### src/rtl/macros.vh
// +--------------------------------------------------------------------+
// | macros.vh : shared size defaults and clog2 helper for the arbiter   |
// | Rev 1.0                                                             |
// +--------------------------------------------------------------------+
`default_nettype none
`ifndef RWA_MACROS_VH
`define RWA_MACROS_VH

`define RWA_DEFAULT_DATA_SIZE 32
`define RWA_DEFAULT_ADDR_SIZE 5
// A single requester still needs a 1-bit index.
`define RWA_CLOG2(n) (((n) <= 1) ? 1 : $clog2(n))

`endif
`default_nettype wire

### src/rtl/regbank_write_arbiter_pkg.sv
// +--------------------------------------------------------------------+
// | regbank_write_arbiter_pkg : shared constants and helpers            |
// | Rev 1.0                                                             |
// +--------------------------------------------------------------------+
`include "macros.vh"
`default_nettype none

package regbank_write_arbiter_pkg;

   localparam int          c_DEFAULT_DATA_SIZE = `RWA_DEFAULT_DATA_SIZE;
   localparam int          c_DEFAULT_ADDR_SIZE = `RWA_DEFAULT_ADDR_SIZE;
   localparam int          c_MAX_REQ           = 8;
   localparam logic [15:0] c_CONFLICT_MAX      = 16'hFFFF;

   function automatic int idx_width(input int n);
      return `RWA_CLOG2(n);
   endfunction

   // True when two or more requesters are asking in the same cycle.
   function automatic logic multi_valid(input logic [c_MAX_REQ-1:0] v);
      int n;
      n = 0;
      for (int i = 0; i < c_MAX_REQ; i++) begin
         n = n + int'(v[i]);
      end
      return (n >= 2);
   endfunction

endpackage

`default_nettype wire

### src/rtl/regbank_write_arbiter_if.sv
// +--------------------------------------------------------------------+
// | regbank_write_arbiter_if : requester bus and bank write port        |
// | Rev 1.0                                                             |
// +--------------------------------------------------------------------+
`default_nettype none

interface regbank_write_arbiter_if
   import regbank_write_arbiter_pkg::*;
#(
   parameter int NUM_REQ   = 4,
   parameter int DATA_SIZE = c_DEFAULT_DATA_SIZE,
   parameter int ADDR_SIZE = c_DEFAULT_ADDR_SIZE
) ();

   localparam int c_IDX_W = idx_width(NUM_REQ);

   logic                           stall;
   logic [NUM_REQ-1:0]             req_valid;
   logic [NUM_REQ*ADDR_SIZE-1:0]   req_addr;
   logic [NUM_REQ*DATA_SIZE-1:0]   req_data;
   logic [NUM_REQ-1:0]             req_ready;
   logic                           wr_enable;
   logic [ADDR_SIZE-1:0]           wr_addr;
   logic [DATA_SIZE-1:0]           wr_data;
   logic [c_IDX_W-1:0]             grant_id;
   logic [15:0]                    conflict_count;

   modport master (
      output stall, req_valid, req_addr, req_data,
      input  req_ready, wr_enable, wr_addr, wr_data, grant_id, conflict_count
   );

   modport slave (
      input  stall, req_valid, req_addr, req_data,
      output req_ready, wr_enable, wr_addr, wr_data, grant_id, conflict_count
   );

endinterface

`default_nettype wire

### src/rtl/regbank_write_arbiter_rr_priority_picker.sv
// +--------------------------------------------------------------------+
// | rr_priority_picker : first valid index at or after ptr, wrapping    |
// | Rev 1.0                                                             |
// +--------------------------------------------------------------------+
`default_nettype none

module rr_priority_picker #(
   parameter int NUM_REQ = 4,
   parameter int IDX_W   = 2
) (
   input  wire logic [NUM_REQ-1:0] valid,
   input  wire logic [IDX_W-1:0]   ptr,
   output logic      [NUM_REQ-1:0] grant,
   output logic      [IDX_W-1:0]   idx,
   output logic                    any_valid
);

   int w_pos;

   always_comb begin
      grant     = '0;
      idx       = '0;
      any_valid = 1'b0;
      w_pos     = 0;
      for (int k = 0; k < NUM_REQ; k++) begin
         // Explicit wrap keeps non-power-of-two sizes correct.
         w_pos = int'(ptr) + k;
         if (w_pos >= NUM_REQ) begin
            w_pos = w_pos - NUM_REQ;
         end
         if (!any_valid && valid[w_pos]) begin
            any_valid    = 1'b1;
            idx          = IDX_W'(w_pos);
            grant[w_pos] = 1'b1;
         end
      end
   end

endmodule

`default_nettype wire

### src/rtl/regbank_write_arbiter.sv
// +--------------------------------------------------------------------+
// | regbank_write_arbiter : round-robin share of the regbank write port |
// | Rev 1.0                                                             |
// +--------------------------------------------------------------------+
`default_nettype none

module regbank_write_arbiter
   import regbank_write_arbiter_pkg::*;
#(
   parameter int NUM_REQ   = 4,
   parameter int DATA_SIZE = c_DEFAULT_DATA_SIZE,
   parameter int ADDR_SIZE = c_DEFAULT_ADDR_SIZE
) (
   input wire logic               clock,
   input wire logic               reset,
   regbank_write_arbiter_if.slave bus
);

   localparam int                 c_IDX_W = idx_width(NUM_REQ);
   localparam logic [c_IDX_W-1:0] c_LAST  = c_IDX_W'(NUM_REQ - 1);

   logic [c_IDX_W-1:0]   r_ptr;
   logic [c_IDX_W-1:0]   r_grant_id;
   logic                 r_wr_enable;
   logic [ADDR_SIZE-1:0] r_wr_addr;
   logic [DATA_SIZE-1:0] r_wr_data;
   logic [15:0]          r_conflict;

   logic [NUM_REQ-1:0]   w_grant;
   logic [c_IDX_W-1:0]   w_idx;
   logic                 w_any;
   logic                 w_xfer;
   logic [ADDR_SIZE-1:0] w_sel_addr;
   logic [DATA_SIZE-1:0] w_sel_data;
   logic [c_MAX_REQ-1:0] w_valid_pad;

   rr_priority_picker #(
      .NUM_REQ (NUM_REQ),
      .IDX_W   (c_IDX_W)
   ) u_picker (
      .valid     (bus.req_valid),
      .ptr       (r_ptr),
      .grant     (w_grant),
      .idx       (w_idx),
      .any_valid (w_any)
   );

   // Reset also gates the grant so nothing is accepted while it is high.
   assign w_xfer        = w_any & ~bus.stall & ~reset;
   assign bus.req_ready = w_xfer ? w_grant : '0;

   assign w_sel_addr  = bus.req_addr[int'(w_idx)*ADDR_SIZE +: ADDR_SIZE];
   assign w_sel_data  = bus.req_data[int'(w_idx)*DATA_SIZE +: DATA_SIZE];
   assign w_valid_pad = c_MAX_REQ'(bus.req_valid);

   always_ff @(posedge clock) begin
      if (reset) begin
         r_ptr       <= '0;
         r_wr_enable <= 1'b0;
         r_wr_addr   <= '0;
         r_wr_data   <= '0;
         r_grant_id  <= '0;
         r_conflict  <= '0;
      end else begin
         // x0 writes complete the handshake but never strobe the bank.
         r_wr_enable <= w_xfer && (w_sel_addr != '0);
         if (w_xfer) begin
            r_wr_addr  <= w_sel_addr;
            r_wr_data  <= w_sel_data;
            r_grant_id <= w_idx;
            r_ptr      <= (w_idx == c_LAST) ? '0 : w_idx + 1'b1;
         end
         if (multi_valid(w_valid_pad) && (r_conflict != c_CONFLICT_MAX)) begin
            r_conflict <= r_conflict + 16'd1;
         end
      end
   end

   assign bus.wr_enable      = r_wr_enable;
   assign bus.wr_addr        = r_wr_addr;
   assign bus.wr_data        = r_wr_data;
   assign bus.grant_id       = r_grant_id;
   assign bus.conflict_count = r_conflict;

endmodule

`default_nettype wire

### src/flat_wrapper.sv
// flat-port wrapper written by rule: the top's interface ports become plain ports
module regbank_write_arbiter_flat import regbank_write_arbiter_pkg::*;
#(
   parameter int NUM_REQ   = 4,
   parameter int DATA_SIZE = c_DEFAULT_DATA_SIZE,
   parameter int ADDR_SIZE = c_DEFAULT_ADDR_SIZE
)
  (clock, reset, bus_stall, bus_req_valid, bus_req_addr, bus_req_data, bus_req_ready, bus_wr_enable, bus_wr_addr, bus_wr_data, bus_grant_id, bus_conflict_count);
  regbank_write_arbiter_if #(.NUM_REQ(NUM_REQ), .DATA_SIZE(DATA_SIZE), .ADDR_SIZE(ADDR_SIZE)) bus_i ();
  input wire logic clock;
  input wire logic reset;
  input wire logic [$bits(bus_i.stall)-1:0] bus_stall;
  input wire logic [$bits(bus_i.req_valid)-1:0] bus_req_valid;
  input wire logic [$bits(bus_i.req_addr)-1:0] bus_req_addr;
  input wire logic [$bits(bus_i.req_data)-1:0] bus_req_data;
  output wire logic [$bits(bus_i.req_ready)-1:0] bus_req_ready;
  output wire logic [$bits(bus_i.wr_enable)-1:0] bus_wr_enable;
  output wire logic [$bits(bus_i.wr_addr)-1:0] bus_wr_addr;
  output wire logic [$bits(bus_i.wr_data)-1:0] bus_wr_data;
  output wire logic [$bits(bus_i.grant_id)-1:0] bus_grant_id;
  output wire logic [$bits(bus_i.conflict_count)-1:0] bus_conflict_count;
  assign bus_i.stall = bus_stall;
  assign bus_i.req_valid = bus_req_valid;
  assign bus_i.req_addr = bus_req_addr;
  assign bus_i.req_data = bus_req_data;
  assign bus_req_ready = bus_i.req_ready;
  assign bus_wr_enable = bus_i.wr_enable;
  assign bus_wr_addr = bus_i.wr_addr;
  assign bus_wr_data = bus_i.wr_data;
  assign bus_grant_id = bus_i.grant_id;
  assign bus_conflict_count = bus_i.conflict_count;
  regbank_write_arbiter #(.NUM_REQ(NUM_REQ), .DATA_SIZE(DATA_SIZE), .ADDR_SIZE(ADDR_SIZE)) u_core (.clock(clock), .reset(reset), .bus(bus_i));
endmodule
### config.mk
export PLATFORM = ihp-sg13g2
export DESIGN_NAME = regbank_write_arbiter_flat
export DESIGN_NICKNAME = d
export VERILOG_FILES = /design/src/rtl/regbank_write_arbiter_pkg.sv /design/src/rtl/regbank_write_arbiter_if.sv /design/src/rtl/regbank_write_arbiter_rr_priority_picker.sv /design/src/rtl/regbank_write_arbiter.sv /design/src/flat_wrapper.sv
export VERILOG_INCLUDE_DIRS = /design/src /design/src/rtl
export SDC_FILE = /design/constraint.sdc
export NUM_CORES = 1
export LEC_CHECK = 0
export BUFFER_PORTS_ARGS = -buffer_cell sg13g2_buf_2
export CELL_PAD_IN_SITES_DETAIL_PLACEMENT = 1
export CELL_PAD_IN_SITES_GLOBAL_PLACEMENT = 2
export CORE_MARGIN = 20
export CORE_UTILIZATION = 31
export CTS_CLUSTER_DIAMETER = 80
export CTS_CLUSTER_SIZE = 7
export DETAILED_ROUTE_END_ITERATION = 10
export PLACE_DENSITY = 0.87
export SLEW_MARGIN = 20
export SYNTH_ARGS = -nofsm -noshare
export SYNTH_HDL_FRONTEND = slang
export SYNTH_HIERARCHICAL = 1
export SYNTH_SLANG_ARGS = --single-unit
### constraint.sdc
create_clock -name clock -period 5.6 [get_ports clock]
set_input_delay 1.68 -clock clock [delete_from_list [all_inputs] [get_ports clock]]
set_output_delay 1.68 -clock clock [all_outputs]
set_load 0.01 [all_outputs]
Word level (Yosys, flattened, before mapping)
Cells that the tools add are included.
{"block": "totals", "inputBits": 155, "out_inout_bits": 60, "register_bits": 58, "elab_cells": 94}
{"block": "op_classes", "eq_ne": 2, "add_sub_neg": 12, "n_reduce_logical": 13, "shifts": 2, "mul": 1, "n_mux": 38, "n_bitwise": 7, "magnitude_cmp": 13}
{"cell": "$ge A32 B1 Y1 const B", "n": 4}
{"cell": "$lt A32 B4 Y1 const B", "n": 4}
{"cell": "$mux W32", "n": 4}
{"cell": "$shiftx A128 B8 Y32", "n": 1}
{"cell": "$add A32 B2 Y32", "n": 2}
{"cell": "$ge A32 B3 Y1 const B", "n": 1}
{"cell": "$shiftx A20 B32 Y5", "n": 1}
{"cell": "$mux W4", "n": 5}
{"cell": "$add A16 B1 Y16 const B", "n": 1}
{"cell": "$mux W1", "n": 16}
{"cell": "$ne A16 B16 Y1 const B", "n": 1}
{"cell": "$or A4 B4 Y4", "n": 3}
{"cell": "$sub A3 B3 Y4 const B", "n": 3}
{"cell": "$mux W2", "n": 5}
{"cell": "$ge A3 B3 Y1 const B", "n": 3}
{"cell": "$logic_and A1 B1 Y1", "n": 9}
{"cell": "$bmux W1 S2", "n": 4}
{"cell": "$demux W1 S2", "n": 4}
{"cell": "$add A2 B2 Y3 const B", "n": 2}
{"cell": "$mul A2 B3 Y5 const B", "n": 1}
{"cell": "$reduce_bool A5 Y1", "n": 1}
{"cell": "$sub A2 B3 Y4 const B", "n": 1}
{"cell": "$add A2 B1 Y3 const B", "n": 1}
{"cell": "$ge A2 B3 Y1 const B", "n": 1}
{"cell": "other kinds (6)", "n": 10}

Depth between registers and ports, before layout
{"block": "depth", "word_depth": 19, "mapped_depth": 11, "depth_no_buf": 7}

Modules after synthesis
The synthesis kept the hierarchy.
{"module": "regbank_write_arbiter", "n_inst": 1, "cells_per_inst": 305, "seq_area_each_um2": 2841.4, "area_each_um2": 6108.2}
{"module": "rr_priority_picker", "n_inst": 1, "cells_per_inst": 33, "seq_area_each_um2": 0.0, "area_each_um2": 326.6}

Worst setup path after synthesis
Ideal clock, no wire load.
{"block": "synth_timing", "kind": "input port to output port", "from": "in bus_req_valid[0]", "to": "out bus_req_ready[0]", "path_stages": 7, "slack_ps": 1592, "n_path_buf": 2, "required_ps": 3920, "arrival_ps": 2328, "cell_sequence": "inv_1 -> nand3_1 -> nand2b_1 -> nor2_1 -> buf_1 -> buf_1 -> and2_1"}
{"block": "synth_via", "elab_chain_cells": 16, "elab_cells_between_ends": 32, "cone_classes": "mux: 21; bitwise: 5; reduce/logical: 6"}
{"element": "from (decl)", "line": "flat_wrapper.sv:13", "text": "input wire logic [$bits(bus_i.req_valid)-1:0] bus_req_valid;"}
{"element": "$bmux W1 S2", "line": "regbank_write_arbiter_rr_priority_picker.sv:31", "text": "if (!any_valid && valid[w_pos]) begin"}
{"element": "$mux W1 (not written as such) (2 in series)", "line": "regbank_write_arbiter_rr_priority_picker.sv:31"}
{"element": "$mux W1", "line": "regbank_write_arbiter_rr_priority_picker.sv:31"}
{"element": "$logic_not A1 Y1", "line": "regbank_write_arbiter_rr_priority_picker.sv:31"}
{"element": "$logic_and A1 B1 Y1", "line": "regbank_write_arbiter_rr_priority_picker.sv:31"}
{"element": "$mux W1", "line": "regbank_write_arbiter_rr_priority_picker.sv:31"}
{"element": "$logic_not A1 Y1", "line": "regbank_write_arbiter_rr_priority_picker.sv:31"}
{"element": "$logic_and A1 B1 Y1", "line": "regbank_write_arbiter_rr_priority_picker.sv:31"}
{"element": "$mux W1", "line": "regbank_write_arbiter_rr_priority_picker.sv:31"}
{"element": "$logic_not A1 Y1", "line": "regbank_write_arbiter_rr_priority_picker.sv:31"}
{"element": "$logic_and A1 B1 Y1", "line": "regbank_write_arbiter_rr_priority_picker.sv:31"}
{"element": "$mux W1 (*)", "line": "regbank_write_arbiter_rr_priority_picker.sv:31"}
{"element": "via u_core.w_any", "line": "regbank_write_arbiter.sv:31", "text": "logic w_any;"}
{"element": "$and A1 B1 Y1 (*) (2 in series)", "line": "regbank_write_arbiter.sv:49", "text": "assign w_xfer = w_any & ~bus.stall & ~reset;"}
{"element": "$mux W4 (*)", "line": "regbank_write_arbiter.sv:50", "text": "assign bus.req_ready = w_xfer ? w_grant : '0;"}
{"element": "to (decl)", "line": "flat_wrapper.sv:16", "text": "output wire logic [$bits(bus_i.req_ready)-1:0] bus_req_ready;"}
The timed path passes the listed nets; every way through them passes the cells marked *. The select of a mux whose other input is x is not followed.

Final worst setup path
{"block": "layout_timing", "from": "in bus_req_valid[1]", "to": "out bus_req_ready[2]"}
Same word-level chain as after synthesis.

==> flow_summary.yaml <==
status:
  status: "finished, violations left"
  violations: "max-fanout violations"
sta:
  hold_slack_ps: 300
  layout_setup_ws_ps: 1510
  skew_ps: 6.61
  timing.fmax_mhz: 244
  count_of_final_hold_check_violations: 0
  totalNegativeSetupSlack_ps: 0
  fanout_violations: 1
  period_needed_ps: 4090
  finalSetupViolations: 0
  final_max_slew_viol_count: 0
  min_period_over_period: 0.731
  rsz0062_at_grt: "no"
  slew_headroom: 0.644
  worst_pin_slew_ps: 891
yosys:
  synth_xor_xnor_area_share: 0.0135
  synth.avg_cell_area_sq_um: 19.0
  synth-compound-area-share: 0.106
  portion_of_netlist_area_occupied_by_mux_cells: 0.222
  synthesis.instances: 338
  synth_seq_area_share: 0.442
  dominant_combinational_cell_family_by_area_after_synthesis: "multiplexers"
  yosys.cell_types.count: 30
  syn_area_sq_um: 6440
  synth.ff_latch_count: 58
  yosysWarnings: 5
  synth_simple_gate_area_frac: 0.152
clock_network:
  cts.root.buffer_cell: "sg13g2_buf_8"
  cts.sink_count: 58
  cts.clk_slew.worst_paths_ps: 30
  cts.repair.resized: 0
  post_cts_hold_buffer_count: 0
  cts_h_tree_depth: 4
  clkLatencyLatePin_ps: 290
  cts_inserted_buffers: 17
  tritoncts: "built"
  cts_buffer_depth: 2
  cts_setup_buffers: 0
floorplan:
  floorplan.initialDensity: 0.321
  fp.dieH_um: 184
  fp.dieArea_sq_um: 33900
  io_pins: 215
  design.core.area_sq_um: 20100
  core.rowCount: 37
  dieWidth_um: 184
  nWellTaps: 0
finish:
  final_cells: 642
  antenna_cells: 0
  final_layout_size_suffix_gt1_frac: 0.366
  flow.area_growth_from_synthesis_pct: 49.0
  fillCellCount: 1387
  final_core_utilization: 0.478
  regArea_sq_um: 2840
  nets: 793
  final_cell_area_sq_um: 9590
  multi_input_comb_area_sq_um: 3180
detailed_routing:
  detail_route.wirelength.metal2_um: 10500
  drt-vias-per-instance: 5.39
  dr_total_vias: 3463
  detailroute.wirelength.metal4_um: 121
  dr_wl_metal3_um: 9260
  drt_iter0_drc: 133
  postRouteWirelength_um: 19900
  drc: 0
  drt_first_pass_iters: 4
  final_antenna_net_count: 0
  routed_wire_length_per_instance_um: 31.0
hold_path:
  hold_path_startpoint: "u_core/bus.wr_data[22]$_SDFFE_PP0P_"
  holdCritPathClass: "reg2reg"
setup_path:
  crit-reg2reg-launch: "u_core/r_ptr[1]$_SDFFE_PP0P_"
  timing.critical_path.required_ps: 3920
  critical_path.n_buffers_inverters: 3
  crit_path_max_incr_delay_ps: 180
  timing_worst_setup_path_type: "in2out"
  critPathLaunchType: "input pin"
  worstSetupEndpoint: "bus_req_ready[2]"
  rr_endpoint: "u_core/bus.wr_data[25]$_SDFFE_PP0P_"
  reg2reg_slack_ps: 3120
  crit_family: "simple AND/OR/NAND/NOR gates"
  critical_path_peak_fanout: 7
  timing.critical_path.from: "bus_req_valid[1]"
  timing.critical_path.arrival_ps: 2410
  timing.critical_path.depth: 7
  crit_path_top_delay_cell: "sg13g2_nor2_1"
  cp_cell_sequence: "buf_2 -> inv_1 -> nand3_1 -> nand2b_1 -> nor2_1 -> and2_1 -> buf_2"
  worst_r2r_path_depth: 9
  path_common_cell: "sg13g2_buf_2"
  setup.worst_path.end_class: "output pin"
global_routing:
  grt_util_all_layers: 0.0777
  grt_first_pass_wirelength_um: 28800
  vias_in_the_first_global_route: 3823
  initial_antenna_violation_count: 0
  grt_max_degree: 17
  globalRouteOverflowTotal: 0
place:
  io_buffer_count: 214
  post_place_instance_area_sq_um: 8810
  numPlacedInstances: 619
  pre_cts_ws_ps: 1510
  detailed_place_hpwl_um: 16800
  replace_congestion: 0.628
flow_run:
  timing.max_cap.violations: 0
power_and_ir_drop:
  vdd_ir_drop_max_mv: 2.61
  p_leak_nw: 662
  cellPowerDensity_nw_per_um2: 149
  finalPower_mw: 1.43
[placed cells by master (no fill, tap or decap)]
cell	count
sg13g2_a221oi_1	3
sg13g2_and2_2	1
sg13g2_buf_1	34
sg13g2_nand2_2	1
sg13g2_inv_1	37
sg13g2_or2_2	1
sg13g2_nor2b_1	6
sg13g2_nand3_1	4
sg13g2_nor3_1	6
sg13g2_and4_1	4
sg13g2_and3_1	4
sg13g2_a22oi_1	24
sg13g2_o21ai_1	28
sg13g2_nand2b_1	21
sg13g2_a21oi_1	14
sg13g2_xor2_1	4
sg13g2_tiehi	58
sg13g2_xnor2_1	2
sg13g2_mux4_1	37
sg13g2_mux2_1	1
sg13g2_dfrbpq_1	58
sg13g2_nand4_1	4
sg13g2_and2_1	12
sg13g2_or3_1	2
sg13g2_buf_8	1
sg13g2_buf_2	215
sg13g2_nor4_1	1
sg13g2_buf_16	16
sg13g2_nor2_1	20
sg13g2_nand2_1	23
[worst min-delay path by stage]
stage                                                            end  slack (ps)  cells after the start
after floorplan           u_core/bus.conflict_count[14]$_SDFFE_PP0P_         300                      2
after global placement    u_core/bus.conflict_count[14]$_SDFFE_PP0P_         290                      2
after detailed placement          u_core/bus.wr_data[3]$_SDFFE_PP0P_         290                      2
after CTS                         u_core/bus.wr_data[3]$_SDFFE_PP0P_         300                      2
after global routing             u_core/bus.wr_data[14]$_SDFFE_PP0P_         320                      2
final                            u_core/bus.wr_data[22]$_SDFFE_PP0P_         300                      2
[tightest hold or removal path: stages (launching register included)]
cell	delay (ps)
sg13g2_dfrbpq_1	170
sg13g2_nand2b_1	40
sg13g2_o21ai_1	50
[synthesized netlist by cell type (all sizes together)]
library cell	n	area share
a22oi	24	0.040
o21ai	28	0.039
nand2b	21	0.030
a221oi	3	0.0068
or2	1	0.0017
and4	4	0.0090
nand2	24	0.028
buf	25	0.037
mux4	37	0.22
mux2	1	0.0028
a21oi	14	0.020
and2	13	0.019
nor3	6	0.0085
tiehi	1	0.0011
nor2	20	0.023
nor4	1	0.0017
inv	31	0.026
and3	4	0.0079
xor2	4	0.0090
xnor2	2	0.0045
or3	2	0.0039
nor2b	6	0.0085
nand3	4	0.0056
nand4	4	0.0068
dfrbpq	58	0.44
[where the power goes]
group,internal (mW),switching [mW]
logic,0.125,0.0950
registers,0.600,0.0115
clock network,0.429,0.164
[layout make-up]
cell class | count | share of cell area
Clock buffer | 17 | 0.0781
Clock inverter | 6 | 0.00341
Inverter | 31 | 0.0176
Multi-Input combinational cell | 223 | 0.332
Sequential cell | 58 | 0.296
Tie cell | 58 | 0.0439
Timing Repair Buffer | 249 | 0.229
[state kept, by name, summed over array words and instances, names as in the netlist]
name                       count
u_core/bus.wr_addr             5
u_core/bus.wr_enable           1
u_core/bus.grant_id            2
u_core/bus.conflict_count     16
u_core/r_ptr                   2
u_core/bus.wr_data            32
[cells by family (layout without fill, tap and decap cells)]
logic type | Yosys count | count (layout)
multiplexers | 38 | 38
XOR/XNOR | 6 | 6
flip-flops | 58 | 58
buffers and inverters | 56 | 303
other | 1 | 58
AND/OR/NAND/NOR | 110 | 110
AO/OA/AOI/OAI | 69 | 69
[metal layers]
metal   global-route usage  share of wire  vias up
Metal5                   0              0        -
Metal4                   0         0.0061        0
Metal3               0.130           0.46       28
Metal2               0.187           0.53     1577
Metal1                   -              -     1858
No activity file was read; power rests on OpenSTA's default activity.
